This design was run with modified .lib files in place of the original ASAP7 PDK's. Gate delays, capacitances and power were changed (see the excerpt below), so these are not the results of the original ASAP7. The PDK's .lef, .gds and wire RC files are unchanged.

--- src/rtl/udiv_pkg.sv ---
// Shared types and constants for the sequential unsigned divider.
// Holds the FSM state encoding and the step-counter width helper.
package udiv_pkg;

    typedef enum logic [1:0] {
        IDLE,
        CALC,
        DONE
    } udiv_state_e;

    localparam int UDIV_WIDTH_DEFAULT = 8;

    function automatic int udiv_cnt_width(input int width);
        return $clog2(width + 1);
    endfunction

endpackage

--- src/rtl/udiv_step.sv ---
// One restoring-division step: shift a dividend bit into the partial
// remainder, trial-subtract the divisor, and keep the difference if no borrow.
module udiv_step
    import udiv_pkg::*;
#(
    parameter int WIDTH = UDIV_WIDTH_DEFAULT
) (
    input  logic [WIDTH-1:0] r,
    input  logic             dbit,
    input  logic [WIDTH-1:0] dvs,
    output logic [WIDTH-1:0] r_next,
    output logic             qbit
);

    logic [WIDTH:0] trial;
    logic [WIDTH:0] diff;

    assign trial = {r, dbit};
    assign diff  = trial - {1'b0, dvs};

    // The top bit of the difference is the borrow; r < dvs keeps it WIDTH+1 bits wide.
    assign qbit   = ~diff[WIDTH];
    assign r_next = qbit ? diff[WIDTH-1:0] : trial[WIDTH-1:0];

endmodule

--- src/rtl/udiv_seq.sv ---
// Sequential unsigned restoring divider, one quotient bit per clock, with
// valid/ready on both sides. Define UDIV_EARLY_ZERO_EN to short-circuit zero divisors.
module udiv_seq
    import udiv_pkg::*;
#(
    parameter int WIDTH = UDIV_WIDTH_DEFAULT
) (
    input  logic             clk,
    input  logic             rst_n,
    input  logic             in_valid,
    output logic             in_ready,
    input  logic [WIDTH-1:0] dividend,
    input  logic [WIDTH-1:0] divisor,
    output logic             out_valid,
    input  logic             out_ready,
    output logic [WIDTH-1:0] quotient,
    output logic [WIDTH-1:0] remainder,
    output logic             div_by_zero
);

    localparam int CW = udiv_cnt_width(WIDTH);

    udiv_state_e      state_q;
    udiv_state_e      state_next;
    logic [WIDTH-1:0] dvs_q;
    logic [WIDTH-1:0] q_q;
    logic [WIDTH-1:0] r_q;
    logic [CW-1:0]    cnt_q;
    logic             dz_q;

    logic [WIDTH-1:0] r_step;
    logic             qbit;
    logic             accept;
    logic             zero_dvs;

    assign accept   = in_valid && (state_q == IDLE);
    assign zero_dvs = (divisor == '0);

    // q_q doubles as the dividend shift register: its MSB feeds the step, quotient bits enter at the LSB.
    udiv_step #(.WIDTH(WIDTH)) u_step (
        .r      (r_q),
        .dbit   (q_q[WIDTH-1]),
        .dvs    (dvs_q),
        .r_next (r_step),
        .qbit   (qbit)
    );

    always_ff @(posedge clk or negedge rst_n) begin
        if (!rst_n) begin
            state_q <= IDLE;
        end else begin
            state_q <= state_next;
        end
    end

    always_comb begin
        state_next = state_q;
        case (state_q)
            IDLE: begin
                if (in_valid) begin
`ifdef UDIV_EARLY_ZERO_EN
                    state_next = zero_dvs ? DONE : CALC;
`else
                    state_next = CALC;
`endif
                end
            end
            CALC: begin
                if (cnt_q == CW'(1)) begin
                    state_next = DONE;
                end
            end
            DONE: begin
                if (out_ready) begin
                    state_next = IDLE;
                end
            end
            default: state_next = IDLE;
        endcase
    end

    always_ff @(posedge clk or negedge rst_n) begin
        if (!rst_n) begin
            dvs_q <= '0;
            q_q   <= '0;
            r_q   <= '0;
            cnt_q <= '0;
            dz_q  <= 1'b0;
        end else if (accept) begin
            dvs_q <= divisor;
            dz_q  <= zero_dvs;
            cnt_q <= CW'(WIDTH);
`ifdef UDIV_EARLY_ZERO_EN
            // Same result the full iteration would produce: every trial succeeds.
            if (zero_dvs) begin
                q_q <= '1;
                r_q <= dividend;
            end else begin
                q_q <= dividend;
                r_q <= '0;
            end
`else
            q_q <= dividend;
            r_q <= '0;
`endif
        end else if (state_q == CALC) begin
            r_q   <= r_step;
            q_q   <= {q_q[WIDTH-2:0], qbit};
            cnt_q <= cnt_q - CW'(1);
        end
    end

    assign in_ready    = (state_q == IDLE);
    assign out_valid   = (state_q == DONE);
    assign quotient    = q_q;
    assign remainder   = r_q;
    assign div_by_zero = dz_q;

endmodule

--- config.mk ---
export PLATFORM = asap7
export DESIGN_NAME = udiv_seq
export DESIGN_NICKNAME = d
export VERILOG_FILES = /design/src/rtl/udiv_pkg.sv /design/src/rtl/udiv_step.sv /design/src/rtl/udiv_seq.sv
export SDC_FILE = /design/constraint.sdc
export NUM_CORES = 1
export LEC_CHECK = 0
export BUFFER_PORTS_ARGS = -buffer_cell BUFx2_ASAP7_75t_R
export CORE_MARGIN = 1.5
export CORE_UTILIZATION = 51
export CORNER = TC
export DETAILED_ROUTE_END_ITERATION = 7
export PLACE_DENSITY = 0.87
export SKIP_LAST_GASP = 1
export SYNTH_ARGS = -nofsm -noshare
export SYNTH_HDL_FRONTEND = slang
export SYNTH_SLANG_ARGS = --single-unit
export TC_NLDM_LIB_FILES = /design/modified/asap7sc7p5t_AO_RVT_TT_nldm_211120.lib /design/modified/asap7sc7p5t_INVBUF_RVT_TT_nldm_220122.lib /design/modified/asap7sc7p5t_OA_RVT_TT_nldm_211120.lib /design/modified/asap7sc7p5t_SIMPLE_RVT_TT_nldm_211120.lib /design/modified/asap7sc7p5t_SEQ_RVT_TT_nldm_220123.lib
export TNS_END_PERCENT = 5
--- constraint.sdc ---
# times in ps, capacitances in fF
create_clock -name clk -period 352 [get_ports clk]
set_clock_uncertainty 15 [all_clocks]
set_input_delay 52.8 -clock clk [delete_from_list [all_inputs] [get_ports clk]]
set_output_delay 52.8 -clock clk [all_outputs]
set_load 5 [all_outputs]
--- asap7_excerpts/config.mk ---
# Excerpt of asap7/config.mk
# A value set with ?= is a default, which the design's own settings replace.
export DONT_USE_CELLS          = *x1p*_ASAP7* *xp*_ASAP7*
export DONT_USE_CELLS          += SDF* ICG*
export PLACE_DENSITY ?= 0.60
export MIN_ROUTING_LAYER       ?= M2
export MIN_CLK_ROUTING_LAYER   ?= M4
export MAX_ROUTING_LAYER       ?= M7
--- asap7_excerpts/tech.lef ---
# Excerpt of asap7/lef/asap7_tech_1x_201209.lef
LAYER M2
  TYPE ROUTING ;
  DIRECTION HORIZONTAL ;
  WIDTH 0.018 ;
  PITCH 0.045 0.036 ;
END M2
LAYER M3
  TYPE ROUTING ;
  DIRECTION VERTICAL ;
  PITCH 0.036 ;
  WIDTH 0.018 ;
END M3
LAYER M4
  TYPE ROUTING ;
  DIRECTION HORIZONTAL ;
  PITCH 0.048 ;
  WIDTH 0.024 ;
END M4
LAYER M5
  TYPE ROUTING ;
  DIRECTION VERTICAL ;
  PITCH 0.048 ;
  WIDTH 0.024 ;
END M5
LAYER M6
  TYPE ROUTING ;
  DIRECTION HORIZONTAL ;
  PITCH 0.064 ;
  WIDTH 0.032 ;
END M6
LAYER M7
  TYPE ROUTING ;
  DIRECTION VERTICAL ;
  PITCH 0.064 ;
  WIDTH 0.032 ;
  TYPE ROUTING ;
  DIRECTION VERTICAL ;
END M7
# Excerpt of asap7/lef/asap7sc7p5t_28_R_1x_220121a.lef
SITE asap7sc7p5t
  CLASS CORE ;
  SIZE 0.054 BY 0.270 ;
END asap7sc7p5t
--- asap7_excerpts/setRC.tcl ---
# Excerpt of asap7/setRC.tcl
# kohm/um and fF/um, for estimates until the routed wires are extracted.
set_layer_rc -layer M2 -resistance 4.62311E-02 -capacitance 1.84542E-01
set_layer_rc -layer M3 -resistance 3.63251E-02 -capacitance 1.53955E-01
set_layer_rc -layer M4 -resistance 2.03083E-02 -capacitance 1.89434E-01
set_layer_rc -layer M5 -resistance 1.93005E-02 -capacitance 1.71593E-01
set_layer_rc -layer M6 -resistance 1.18619E-02 -capacitance 1.76146E-01
set_layer_rc -layer M7 -resistance 1.25311E-02 -capacitance 1.47030E-01
set_wire_rc -signal -resistance 3.23151E-02 -capacitance 1.73323E-01
set_wire_rc -clock -resistance 5.13971E-02 -capacitance 1.44549E-01
--- asap7_excerpts/modified/cells.lib ---
/* Modified .lib (not the original ASAP7 values) */
/* An excerpt, not the whole library; the values are the modified ones that the flow read. Cells:
   for some kinds of gate, the type with the most instances after synthesis. It also covers part of
   the worst setup path after synthesis. Delay tables are given for some arcs of that path, cut to
   the rows and columns near its slews and loads. Of an arc's conditions, only those that set its
   delay on the path are kept. Further tables are examples, with their first few index points only.
   Units and nominal conditions, the same in each file, are given once. Everything else is left out.
   */
/* /design/modified/asap7sc7p5t_AO_RVT_TT_nldm_211120.lib (modified) */
library (asap7sc7p5t_AO_RVT_TT_nldm_211120) {
  delay_model : table_lookup;
  capacitive_load_unit (1,ff);
  leakage_power_unit : "1pW";
  time_unit : "1ps";
  voltage_unit : "1V";
  nom_voltage : 0.7;
  lu_table_template (delay_template_7x7_x1) {
    variable_1 : input_net_transition;
    variable_2 : total_output_net_capacitance;
  }
  power_lut_template (power_template_7x7_x1) {
    variable_1 : input_transition_time;
    variable_2 : total_output_net_capacitance;
  }
  cell (AO21x1_ASAP7_75t_R) {
    area : 0.08748;
    leakage_power () {
      value : 215.973;
    }
    pin (Y) {
      direction : output;
      function : "(A1 * A2) + (B)";
      internal_power () {
        related_pin : "B";
        when : "(!A1 * !A2)";
        rise_power (power_template_7x7_x1) {
          index_1 ("5, 10");
          index_2 ("0.72, 1.44");
          values ( \
            "0.111179, 0.115639", \
            "0.106603, 0.110811" \
          );
        }
      }
    }
    pin (A1) {
      direction : input;
      capacitance : 0.66167;
    }
    pin (A2) {
      direction : input;
      capacitance : 0.678324;
    }
    pin (B) {
      direction : input;
      capacitance : 0.679177;
    }
  }
  cell (AO32x2_ASAP7_75t_R) {
    area : 0.13122;
    pin (Y) {
      direction : output;
      function : "(A1 * A2 * A3) + (B1 * B2)";
      timing () {
        related_pin : "A2";
        timing_sense : positive_unate;
        timing_type : combinational;
        when : "(A1 * A3 * B1 * !B2)";
        cell_fall (delay_template_7x7_x1) {
          index_1 ("5, 10, 20");
          index_2 ("1.44, 2.88");
          values ( \
            "43.1346, 48.0707", \
            "44.8547, 49.8271", \
            "48.0484, 53.0169" \
          );
        }
      }
    }
    pin (A1) {
      direction : input;
      capacitance : 0.604995;
    }
    pin (A2) {
      direction : input;
      capacitance : 0.495821;
    }
    pin (A3) {
      direction : input;
      capacitance : 0.552154;
    }
    pin (B1) {
      direction : input;
      capacitance : 0.528912;
    }
    pin (B2) {
      direction : input;
      capacitance : 0.477599;
    }
  }
}
/* /design/modified/asap7sc7p5t_INVBUF_RVT_TT_nldm_220122.lib (modified) */
library (asap7sc7p5t_INVBUF_RVT_TT_nldm_211120) {
  lu_table_template (delay_template_7x7_x1) {
    variable_1 : input_net_transition;
    variable_2 : total_output_net_capacitance;
  }
  cell (BUFx2_ASAP7_75t_R) {
    area : 0.0729;
    leakage_power () {
      value : 263.302;
    }
    pin (Y) {
      direction : output;
      function : "A";
      timing () {
        related_pin : "A";
        timing_sense : positive_unate;
        timing_type : combinational;
        cell_rise (delay_template_7x7_x1) {
          index_1 ("5, 10");
          index_2 ("1.44, 2.88");
          values ( \
            "11.826, 14.1413", \
            "13.0674, 15.3341" \
          );
        }
      }
    }
    pin (A) {
      direction : input;
      capacitance : 0.470166;
    }
  }
  cell (INVx1_ASAP7_75t_R) {
    area : 0.04374;
    leakage_power () {
      value : 84.412;
    }
    pin (Y) {
      direction : output;
      function : "!A";
      timing () {
        related_pin : "A";
        timing_sense : negative_unate;
        timing_type : combinational;
        cell_rise (delay_template_7x7_x1) {
          index_1 ("20, 40");
          index_2 ("1.44, 2.88");
          values ( \
            "16.7955, 23.2811", \
            "22.7685, 31.0597" \
          );
        }
      }
    }
    pin (A) {
      direction : input;
      capacitance : 0.595131;
    }
  }
}
/* /design/modified/asap7sc7p5t_OA_RVT_TT_nldm_211120.lib (modified) */
library (asap7sc7p5t_OA_RVT_TT_nldm_211120) {
  lu_table_template (delay_template_7x7_x1) {
    variable_1 : input_net_transition;
    variable_2 : total_output_net_capacitance;
  }
  cell (OAI21x1_ASAP7_75t_R) {
    area : 0.11664;
    leakage_power () {
      value : 298.381;
    }
    pin (Y) {
      direction : output;
      function : "(!A1 * !A2) + (!B)";
      timing () {
        related_pin : "A1";
        timing_sense : negative_unate;
        timing_type : combinational;
        cell_rise (delay_template_7x7_x1) {
          index_1 ("5, 10");
          index_2 ("0.72, 1.44, 2.88");
          values ( \
            "8.05865, 10.2815, 14.693", \
            "9.24191, 11.4871, 15.9264" \
          );
        }
      }
    }
    pin (A1) {
      direction : input;
      capacitance : 1.0679;
    }
    pin (A2) {
      direction : input;
      capacitance : 0.914397;
    }
    pin (B) {
      direction : input;
      capacitance : 1.20066;
    }
  }
}
/* /design/modified/asap7sc7p5t_SIMPLE_RVT_TT_nldm_211120.lib (modified) */
library (asap7sc7p5t_SIMPLE_RVT_TT_nldm_211120) {
  lu_table_template (delay_template_7x7_x1) {
    variable_1 : input_net_transition;
    variable_2 : total_output_net_capacitance;
  }
  power_lut_template (power_template_7x7_x1) {
    variable_1 : input_transition_time;
    variable_2 : total_output_net_capacitance;
  }
  cell (AND2x2_ASAP7_75t_R) {
    area : 0.08748;
    leakage_power () {
      value : 196.22;
    }
    pin (Y) {
      direction : output;
      function : "(A * B)";
      timing () {
        related_pin : "A";
        timing_sense : positive_unate;
        timing_type : combinational;
        cell_rise (delay_template_7x7_x1) {
          index_1 ("5, 10");
          index_2 ("1.44, 2.88");
          values ( \
            "19.8178, 23.4722", \
            "21.0531, 24.6965" \
          );
        }
      }
    }
    pin (A) {
      direction : input;
      capacitance : 0.584824;
    }
    pin (B) {
      direction : input;
      capacitance : 0.63685;
    }
  }
  cell (MAJx2_ASAP7_75t_R) {
    area : 0.13122;
    leakage_power () {
      value : 271.365;
    }
    pin (Y) {
      direction : output;
      function : "(A * B) + (A * C) + (B * C)";
      timing () {
        related_pin : "C";
        timing_sense : positive_unate;
        timing_type : combinational;
        when : "(!A * B)";
        cell_fall (delay_template_7x7_x1) {
          index_1 ("20, 40, 80");
          index_2 ("1.44, 2.88");
          values ( \
            "35.0828, 39.0306", \
            "40.8722, 44.8075", \
            "49.5516, 53.6692" \
          );
        }
      }
    }
    pin (A) {
      direction : input;
      capacitance : 0.591642;
    }
    pin (B) {
      direction : input;
      capacitance : 1.11643;
    }
    pin (C) {
      direction : input;
      capacitance : 0.94942;
    }
  }
  cell (NAND2x1_ASAP7_75t_R) {
    area : 0.08748;
    leakage_power () {
      value : 162.399;
    }
    pin (Y) {
      direction : output;
      function : "(!A) + (!B)";
      timing () {
        related_pin : "A";
        timing_sense : negative_unate;
        timing_type : combinational;
        cell_rise (delay_template_7x7_x1) {
          index_1 ("5, 10");
          index_2 ("0.72, 1.44");
          values ( \
            "10.896, 14.0084", \
            "12.6971, 15.9117" \
          );
        }
      }
    }
    pin (A) {
      direction : input;
      capacitance : 0.851557;
    }
    pin (B) {
      direction : input;
      capacitance : 0.851685;
    }
  }
  cell (NOR2x1_ASAP7_75t_R) {
    area : 0.08748;
    leakage_power () {
      value : 106.682;
    }
    pin (Y) {
      direction : output;
      function : "(!A * !B)";
      timing () {
        related_pin : "B";
        timing_sense : negative_unate;
        timing_type : combinational;
        cell_fall (delay_template_7x7_x1) {
          index_1 ("10, 20, 40");
          index_2 ("1.44, 2.88, 5.76");
          values ( \
            "8.65628, 12.3336, 19.334", \
            "11.1256, 14.9002, 21.9742", \
            "14.6808, 19.6532, 27.2953" \
          );
        }
      }
      internal_power () {
        related_pin : "B";
        rise_power (power_template_7x7_x1) {
          index_1 ("5, 10");
          index_2 ("0.72, 1.44");
          values ( \
            "0.237204, 0.241853", \
            "0.229684, 0.236837" \
          );
        }
      }
    }
    pin (A) {
      direction : input;
      capacitance : 1.01137;
    }
    pin (B) {
      direction : input;
      capacitance : 1.02735;
    }
  }
  cell (OR3x1_ASAP7_75t_R) {
    area : 0.08748;
    leakage_power () {
      value : 256.845;
    }
    pin (Y) {
      direction : output;
      function : "(A) + (B) + (C)";
      timing () {
        related_pin : "B";
        timing_sense : positive_unate;
        timing_type : combinational;
        cell_rise (delay_template_7x7_x1) {
          index_1 ("20, 40");
          index_2 ("0.72, 1.44");
          values ( \
            "14.1333, 16.4816", \
            "17.2883, 19.6601" \
          );
        }
      }
    }
    pin (A) {
      direction : input;
      capacitance : 0.544188;
    }
    pin (B) {
      direction : input;
      capacitance : 0.508817;
    }
    pin (C) {
      direction : input;
      capacitance : 0.50908;
    }
  }
  cell (TIEHIx1_ASAP7_75t_R) {
    area : 0.04374;
    leakage_power () {
      value : 1.92903;
    }
    pin (H) {
      direction : output;
      function : "1";
    }
  }
  cell (XNOR2x2_ASAP7_75t_R) {
    area : 0.16038;
    leakage_power () {
      value : 397.382;
    }
    pin (Y) {
      direction : output;
      function : "(A * B) + (!A * !B)";
      timing () {
        related_pin : "B";
        timing_sense : negative_unate;
        timing_type : combinational;
        when : "!A";
        cell_fall (delay_template_7x7_x1) {
          index_1 ("10, 20");
          index_2 ("1.44, 2.88");
          values ( \
            "35.257, 38.8413", \
            "37.8558, 41.4642" \
          );
        }
      }
    }
    pin (A) {
      direction : input;
      capacitance : 1.18664;
    }
    pin (B) {
      direction : input;
      capacitance : 1.14722;
    }
  }
}
/* /design/modified/asap7sc7p5t_SEQ_RVT_TT_nldm_220123.lib (modified) */
library (asap7sc7p5t_SEQ_RVT_TT_nldm_220123) {
  lu_table_template (delay_template_7x7) {
    variable_1 : input_net_transition;
    variable_2 : total_output_net_capacitance;
  }
  power_lut_template (passive_power_template_7x1) {
    variable_1 : input_transition_time;
  }
  cell (DFFASRHQNx1_ASAP7_75t_R) {
    area : 0.37908;
    leakage_power () {
      value : 519.399;
    }
    pin (QN) {
      direction : output;
      function : "IQN";
      timing () {
        related_pin : "CLK";
        timing_sense : non_unate;
        timing_type : rising_edge;
        cell_fall (delay_template_7x7) {
          index_1 ("5, 10");
          index_2 ("1.44, 2.88");
          values ( \
            "55.2263, 63.8553", \
            "56.865, 65.4981" \
          );
        }
      }
    }
    pin (CLK) {
      direction : input;
      capacitance : 0.421238;
      internal_power () {
        when : "(!D * !RESETN * !SETN * !QN)";
        rise_power (passive_power_template_7x1) {
          index_1 ("5, 10, 20");
          values ( \
            "0.317747, 0.314289, 0.308481" \
          );
        }
      }
    }
    pin (D) {
      direction : input;
      capacitance : 0.511128;
    }
    pin (RESETN) {
      direction : input;
      capacitance : 0.673209;
    }
    pin (SETN) {
      direction : input;
      capacitance : 0.9823;
    }
    ff (IQN,IQNN) {
      clear : "!SETN";
      clocked_on : "CLK";
      next_state : "!D";
      preset : "!RESETN";
    }
  }
}
Results with the modified .lib:
* After elaboration in Yosys (flattened, before gate mapping) *
Index checks and enable logic that the tools add are counted.

word-level totals
  flip-flop bits (word level) = 31
  bits in latches = 0
  bits in writable memories = 0
  bits in read-only memories = 0
  bits of input ports = 20
  logic and storage cells = 31
  memories = 0

cells by class
  add/subtract/negate cells = 2
  multiply operators = 0
  div/mod/pow operators = 0
  order comparisons = 0
  equality and inequality tests = 6
  shift-type cells = 0
  muxes and demuxes = 11
  bitwise gates (word level) = 1
  reduce and logical (&&, ||, !) cells = 5

operators with widths
  cell                                                                   number
  8-bit 2-to-1 mux                                                       5
  9-bit by 8-bit subtractor with 9-bit output                            1
  8-bit zero test                                                        1
  4-bit 2-to-1 mux                                                       2
  2-bit 2-to-1 mux                                                       3
  2-bit one-hot mux with 3 select lines                                  1
  4-bit by 1-bit equality test with 1-bit output, second input constant  1
  2-bit != test, second input constant                                   2
  4-bit by 1-bit subtractor with 4-bit output, second input constant     1
  3-bit AND reduction                                                    1
  2-bit by 1-bit equality test with 1-bit output, second input constant  1
  2-bit equality test, second input constant                             1
  2-bit zero test                                                        1
  2-bit by 1-bit != test with 1-bit output, second input constant        1
  2-bit nonzero test                                                     1
  1-bit logical AND                                                      1
  1-bit NOT                                                              1

* Logic depth before layout (Yosys ltp) *
  depth after elaboration = 4
  mapped depth = 12
  gate-level depth less buffers = 12

* Cells and area by module *
A second synthesis with hierarchy kept.

second synthesis, totals
  cell total of the unflattened synthesis = 220
  area, all modules = 30.224 um^2

by module, submodules not included
  module     times used  cells an instance  area an instance (um^2)  seq. area each (um^2)
  udiv_seq   1           146                21.987                   11.751
  udiv_step  1           74                 8.238                    0.000

* Least setup slack after synthesis *
Ideal clock, no wire load.

  kind = reg-to-reg
  start = reg q_q[7], in the netlist quotient[7]
  end = reg r_q[7], in the netlist remainder[7]
  library setup time = 7.9 ps
  arrival = 374.5 ps
  data required time = 329.1 ps
  slack = -45.4 ps
  cell stages (with the launch flop) = 13
  clock period less this slack = 397.4 ps
  cell sequence = DFFASRHQNx1 > INVx1 > NOR2x1 > FAx1 > INVx1 > FAx1 > INVx1 > MAJx2 > AOI221x1 > OR3x1 > XNOR2x2 > OR3x1 > AO32x2

between the ends
  word-level cells in the longest chain between the ends = 4

ends and longest elaborated chain
  element                                      RTL line         text
  start: declaration                           udiv_seq.sv:26   logic [WIDTH-1:0] q_q;
  start signal: assignment                     udiv_seq.sv:103  q_q <= dividend;
  start signal: assignment                     udiv_seq.sv:108  q_q <= {q_q[WIDTH-2:0], qbit};
  9-bit by 8-bit subtractor with 9-bit output  udiv_step.sv:19  assign diff = trial - {1'b0, dvs};
  8-bit 2-to-1 mux                             udiv_step.sv:23  assign r_next = qbit ? diff[WIDTH-1:0] : trial[WIDTH-1:0];
  8-bit 2-to-1 mux                             udiv_seq.sv:106  end else if (state_q == CALC) begin
  8-bit 2-to-1 mux                             udiv_seq.sv:89   end else if (accept) begin
  end signal: assignment                       udiv_seq.sv:107  r_q <= r_step;
  end: declaration                             udiv_seq.sv:27   logic [WIDTH-1:0] r_q;

Every way passes these cells. The select of a mux whose other input is x is not followed.
A chain may end at the register's enable or synchronous reset.

* Final worst setup path *
Same ends and word-level chain as after synthesis.

* Use of the excerpt's cells after synthesis *
cells by type
  cell type                      number  area (um^2)
  DFFASRHQNx1                    31      11.751
  INVx1                          22      0.962
  AO21x1                         18      1.575
  NOR2x1                         14      1.225
  NAND2x1                        11      0.962
  BUFx2                          10      0.729
  OR3x1                          9       0.787
  MAJx2                          6       0.787
  OAI21x1                        6       0.700
  AND2x2                         6       0.525
  XNOR2x2                        5       0.802
  AO32x2                         5       0.656
  TIEHIx1                        1       0.044
  types not in the excerpt (23)  55      6.751
  total                          199     28.256

* Worst setup path after synthesis, arc by arc *
Ideal clock, no wire load.

start of the path
  kind = reg-to-reg
  launch clock arrival = 0.0 ps

arcs
  cell type    arc        transitions   input slew (ps)  fanout  load capacitance (fF)  cell delay (ps)
  DFFASRHQNx1  CLK to QN  rise to fall  0.0              3       2.30                   58.8
  INVx1        A to Y     fall to rise  32.3             3       2.16                   24.3
  NOR2x1       B to Y     rise to fall  29.3             1       1.48                   12.9
  FAx1         CI to CON  fall to rise  17.3             2       1.54                   32.2
  INVx1        A to Y     rise to fall  54.5             1       1.48                   22.2
  FAx1         CI to CON  fall to rise  24.6             2       1.74                   36.5
  INVx1        A to Y     rise to fall  58.4             1       0.95                   18.5
  MAJx2        C to Y     fall to fall  20.9             2       1.95                   36.8
  AOI221x1     B2 to Y    fall to rise  15.6             1       0.50                   18.5
  OR3x1        B to Y     rise to rise  22.7             1       1.15                   15.9
  XNOR2x2      B to Y     rise to fall  10.3             2       1.42                   35.3
  OR3x1        C to Y     fall to fall  11.8             1       0.49                   21.5
  AO32x2       A2 to Y    fall to fall  8.4              1       0.51                   41.1

at the end point
  arrival = 374.5 ps
  data required time = 329.1 ps
  slack = -45.4 ps

Results with the modified .lib:
==> metrics.md <==
| Metric | Value |
|---|---|
| Run status | finished, violations left |
| Violated checks | negative setup slack |
| Number of CTS-inserted buffers | 5 |
| Slew at the pin closest to its max-slew limit | 97.3 ps |
| Number of inserted diodes | 0 |
| CTS tree | done |
| Mean routed wirelength per cell | 1.61 um |
| CP max-delay cell | DFFASRHQNx1_ASAP7_75t_R |
| Worst reg-to-reg setup slack | -28 ps |
| IO Pins | 39 |
| Count of final hold-check violations | 0 |
| Async SR Flop Fraction | 1.00 |
| Unique masters post-synth | 36 |
| Worst flop-to-flop path endpoint | remainder[7] |
| Static Leak | 40.2 nW |
| First-pass GRT wire length | 873 um |
| Clock power share | 0.082 |
| R2r worst-path depth | 12 |
| Number of DRC markers in iteration 0 | 46 |
| Clk Latency, worst-skew pair | 33 ps |
| Count of max-cap constraint violations | 0 |
| Core Box Area | 53.9 sq um |
| Full die area | 109 sq um |
| Power per standard cell area | 28300 nW/um^2 |
| Synthesis-to-finish area growth | 22.5% |
| Footprint of the multi-input gates | 13.1 sq um |
| Prevailing post-synth register cell | DFFASRHQNx1_ASAP7_75t_R |
| Startpoint type of the worst setup path | register |
| Final design area excluding fillers | 34.6 sq um |
| Crit end category | register |
| Highest ir drop seen on vdd | 5.45 mV |
| Drt via density | 6.19 |
| Final antenna-violating net count | 0 |
| DP Area | 33.4 sq um |
| Routability-driven placement congestion ratio | 0.529 |
| NetSw | 0.411 mW |
| Maximum clock frequency | 2.63 GHz |
| DRC violations left | 0 |
| Worst Hold Class | in -> async |
| Number of warning messages in the yosys log | 1 |
| Number of clock sinks | 31 |
| Worst endpoint data arrival time | 393 ps |
| Pre-CTS worst setup slack | -39.8 ps |
| RSZ-0062 raised after global routing | yes |
| Least setup slack across all paths after layout | -27.7 ps |
| Max-slew violations | 0 |
| Cell area after synthesis | 28.3 sq um |
| Internal portion of total power | 0.569 mW |
| Number of global-route vias before repair | 1960 |
| Classification of the worst setup path | reg -> reg |
| Sequential Power Share | 0.266 |
| Pin count of the biggest net entering global routing | 32 |
| Vias after detailed routing | 2031 |
| CP max FO | 2 |
| Die Y-Extent | 10.4 um |
| Share of the cycle needed by the critical path after routing | 1.08 |
| Kind of cell adding the most delay to the critical path | adder cells |
| Total power | 0.981 mW |
| Combinational share of power | 0.651 |
| Slowest Stage Delay on Critical Path | 62 ps |
| Total Routed Length | 529 um |
| Register Area | 11.8 sq um |
| CTS H-tree lvls | 2 |
| Final setup vio count | 2 |
| Length of the first detailed-routing pass in iterations | 3 |
| Crit path cell chain | INVx2, NOR2x1, FAx1, INVx1, FAx1, INVx1, MAJx2, AOI221x1, OR3x1, XNOR2x2, OR3x1, AO32x2 |
| Cts-stage hold buffer count | 0 |
| Worst Path Required | 365 ps |
| Net count, final | 295 |
| Fraction of layout cells with a size suffix above 1 | 0.376 |
| Flops & latches, synth | 31 |
| Clock tree root buffer cell | BUFx2_ASAP7_75t_R |
| Buffers and inverters on the worst path | 3 |
| Syn avg cell area | 0.142 sq um |
| Clock Tree Buf Depth | 2 |
| Share of total power consumed by net switching | 0.419 |
| GRT Overall Usage | 0.0613 |
| Total overflow reported by the global router | 0 |
| Die width | 10.4 um |
| Layout fillers | 271 |
| Syn Inst Count | 199 |
| Clock edge transition at the registers on the reported setup and hold paths | 21 ps |
| Starting Density | 0.524 |
| Setup total negative slack | -44.7 ps |
| Startpoint of the most critical register-to-register path | quotient[7] |
| Tmin final | 380 ps |
| Number of I/O port buffers | 38 |
| Sequential cell area fraction in the yosys report | 0.416 |
| Cts repair resizes | 0 |
| Tightest slew margin relative to the limit | 0.696 |
| HPWL after detailed placement | 397 um |
| # rows | 27 |
## metrics by stage
| step | hold WS [ps] | util | instances |
|---|---|---|---|
| after floorplan | 17.7 | - | 229 |
| after global placement | 49.3 | 0.619 | 318 |
| after detailed placement | 50.7 | 0.619 | 318 |
| after CTS | 10.5 | 0.642 | 328 |
| after global routing | 9.55 | 0.642 | 328 |
| final | 8.73 | 0.642 | 328 |
## flip-flops by register name, summed over array words and instances (netlist names)
register and flops:
cnt_q 4, div_by_zero 1, dvs_q 8, quotient 8
remainder 8, state_q 2
## worst max path at each step
stage / start / endpoint / cells past startpoint
final: quotient[7] / remainder[7] / 12
after global routing: quotient[7] / remainder[7] / 12
after CTS: quotient[7] / remainder[7] / 12
after detailed placement: quotient[7] / remainder[7] / 12
after global placement: quotient[7] / remainder[7] / 12
after floorplan: quotient[7] / remainder[7] / 12
## power by group through the flow
stage	registers (mW)	clock network, mW	logic, mW
floorplan	0.252	0	0.572
detailed placement	0.265	0	0.632
CTS	0.261	0.0812	0.639
global placement	0.264	0	0.621
finish	0.261	0.0807	0.639
global route	0.265	0.0847	0.666
## cell type report
cell class | instances | area share
inverter | 30 | 0.0451
sequential | 31 | 0.340
timing repair buffer | 54 | 0.122
tap | 54 | 0.0455
clock buffer | 8 | 0.0299
multi-input combinational | 120 | 0.379
tie | 31 | 0.0392
## layer usage
metal	GRT usage	vias to the layer above	wire length [um]
M4	0.0212	31	52
M5	0.0340	0	36
M6	0	0	0
M7	0	-	0
M2	0.127	1104	191
M1	-	775	-
M3	0.119	121	248
## repair_timing
item	in CTS	in global routing
endpoints found under the setup margin	2	6
pin swaps	5	2
setup buffers	2	0
## Yosys cell counts (6+ instances only)
master                    n  area, sq um
AND2x2_ASAP7_75t_R        6        0.525
DFFASRHQNx1_ASAP7_75t_R  31         11.8
BUFx2_ASAP7_75t_R        10        0.729
AO21x1_ASAP7_75t_R       18         1.57
AO32x1_ASAP7_75t_R        8        0.933
INVx1_ASAP7_75t_R        22        0.962
MAJx2_ASAP7_75t_R         6        0.787
OAI21x1_ASAP7_75t_R       6        0.700
NOR2x1_ASAP7_75t_R       14         1.22
NAND2x1_ASAP7_75t_R      11        0.962
OR3x1_ASAP7_75t_R         9        0.787
## layout by cell type (no fill, tap or decap), drive strengths merged, types with 2 or more instances in the layout
master     netlist  routed
XNOR2            9       9
AND2             6       6
OR3              9       9
AOI21            2       2
AO221            3       3
NOR2            14      14
OR4              2       2
DFFASRHQN       31      31
AO21            18      18
OA21             4       4
BUF             17      62
AO32            13      13
OA211            2       2
NAND2           11      11
AND3             5       5
OAI21            6       6
MAJ              6       6
INV             30      30
OR2              2       2
TIEHI            1      31
FA               2       2
## worst register-to-register path, stage delays in order (launching register included)
cell	delay, ps
DFFASRHQNx1_ASAP7_75t_R	62
INVx2_ASAP7_75t_R	15
NOR2x1_ASAP7_75t_R	11
FAx1_ASAP7_75t_R	29
INVx1_ASAP7_75t_R	24
FAx1_ASAP7_75t_R	34
INVx1_ASAP7_75t_R	16
MAJx2_ASAP7_75t_R	35
AOI221x1_ASAP7_75t_R	20
OR3x1_ASAP7_75t_R	16
XNOR2x2_ASAP7_75t_R	36
OR3x1_ASAP7_75t_R	22
AO32x2_ASAP7_75t_R	42
## cells by family (layout without fill, tap and decap cells)
kind of cell / count (synthesis) / in the layout / synth area share
buf+inv: 47 / 92 / 0.119
xor+xnor: 9 / 9 / 0.0531
simple gates: 51 / 51 / 0.160
fa+ha+maj: 8 / 8 / 0.0423
other cells: 1 / 31 / 0.00155
compound gates: 52 / 52 / 0.208
flops: 31 / 31 / 0.416
(Power assumes the default switching activity.)
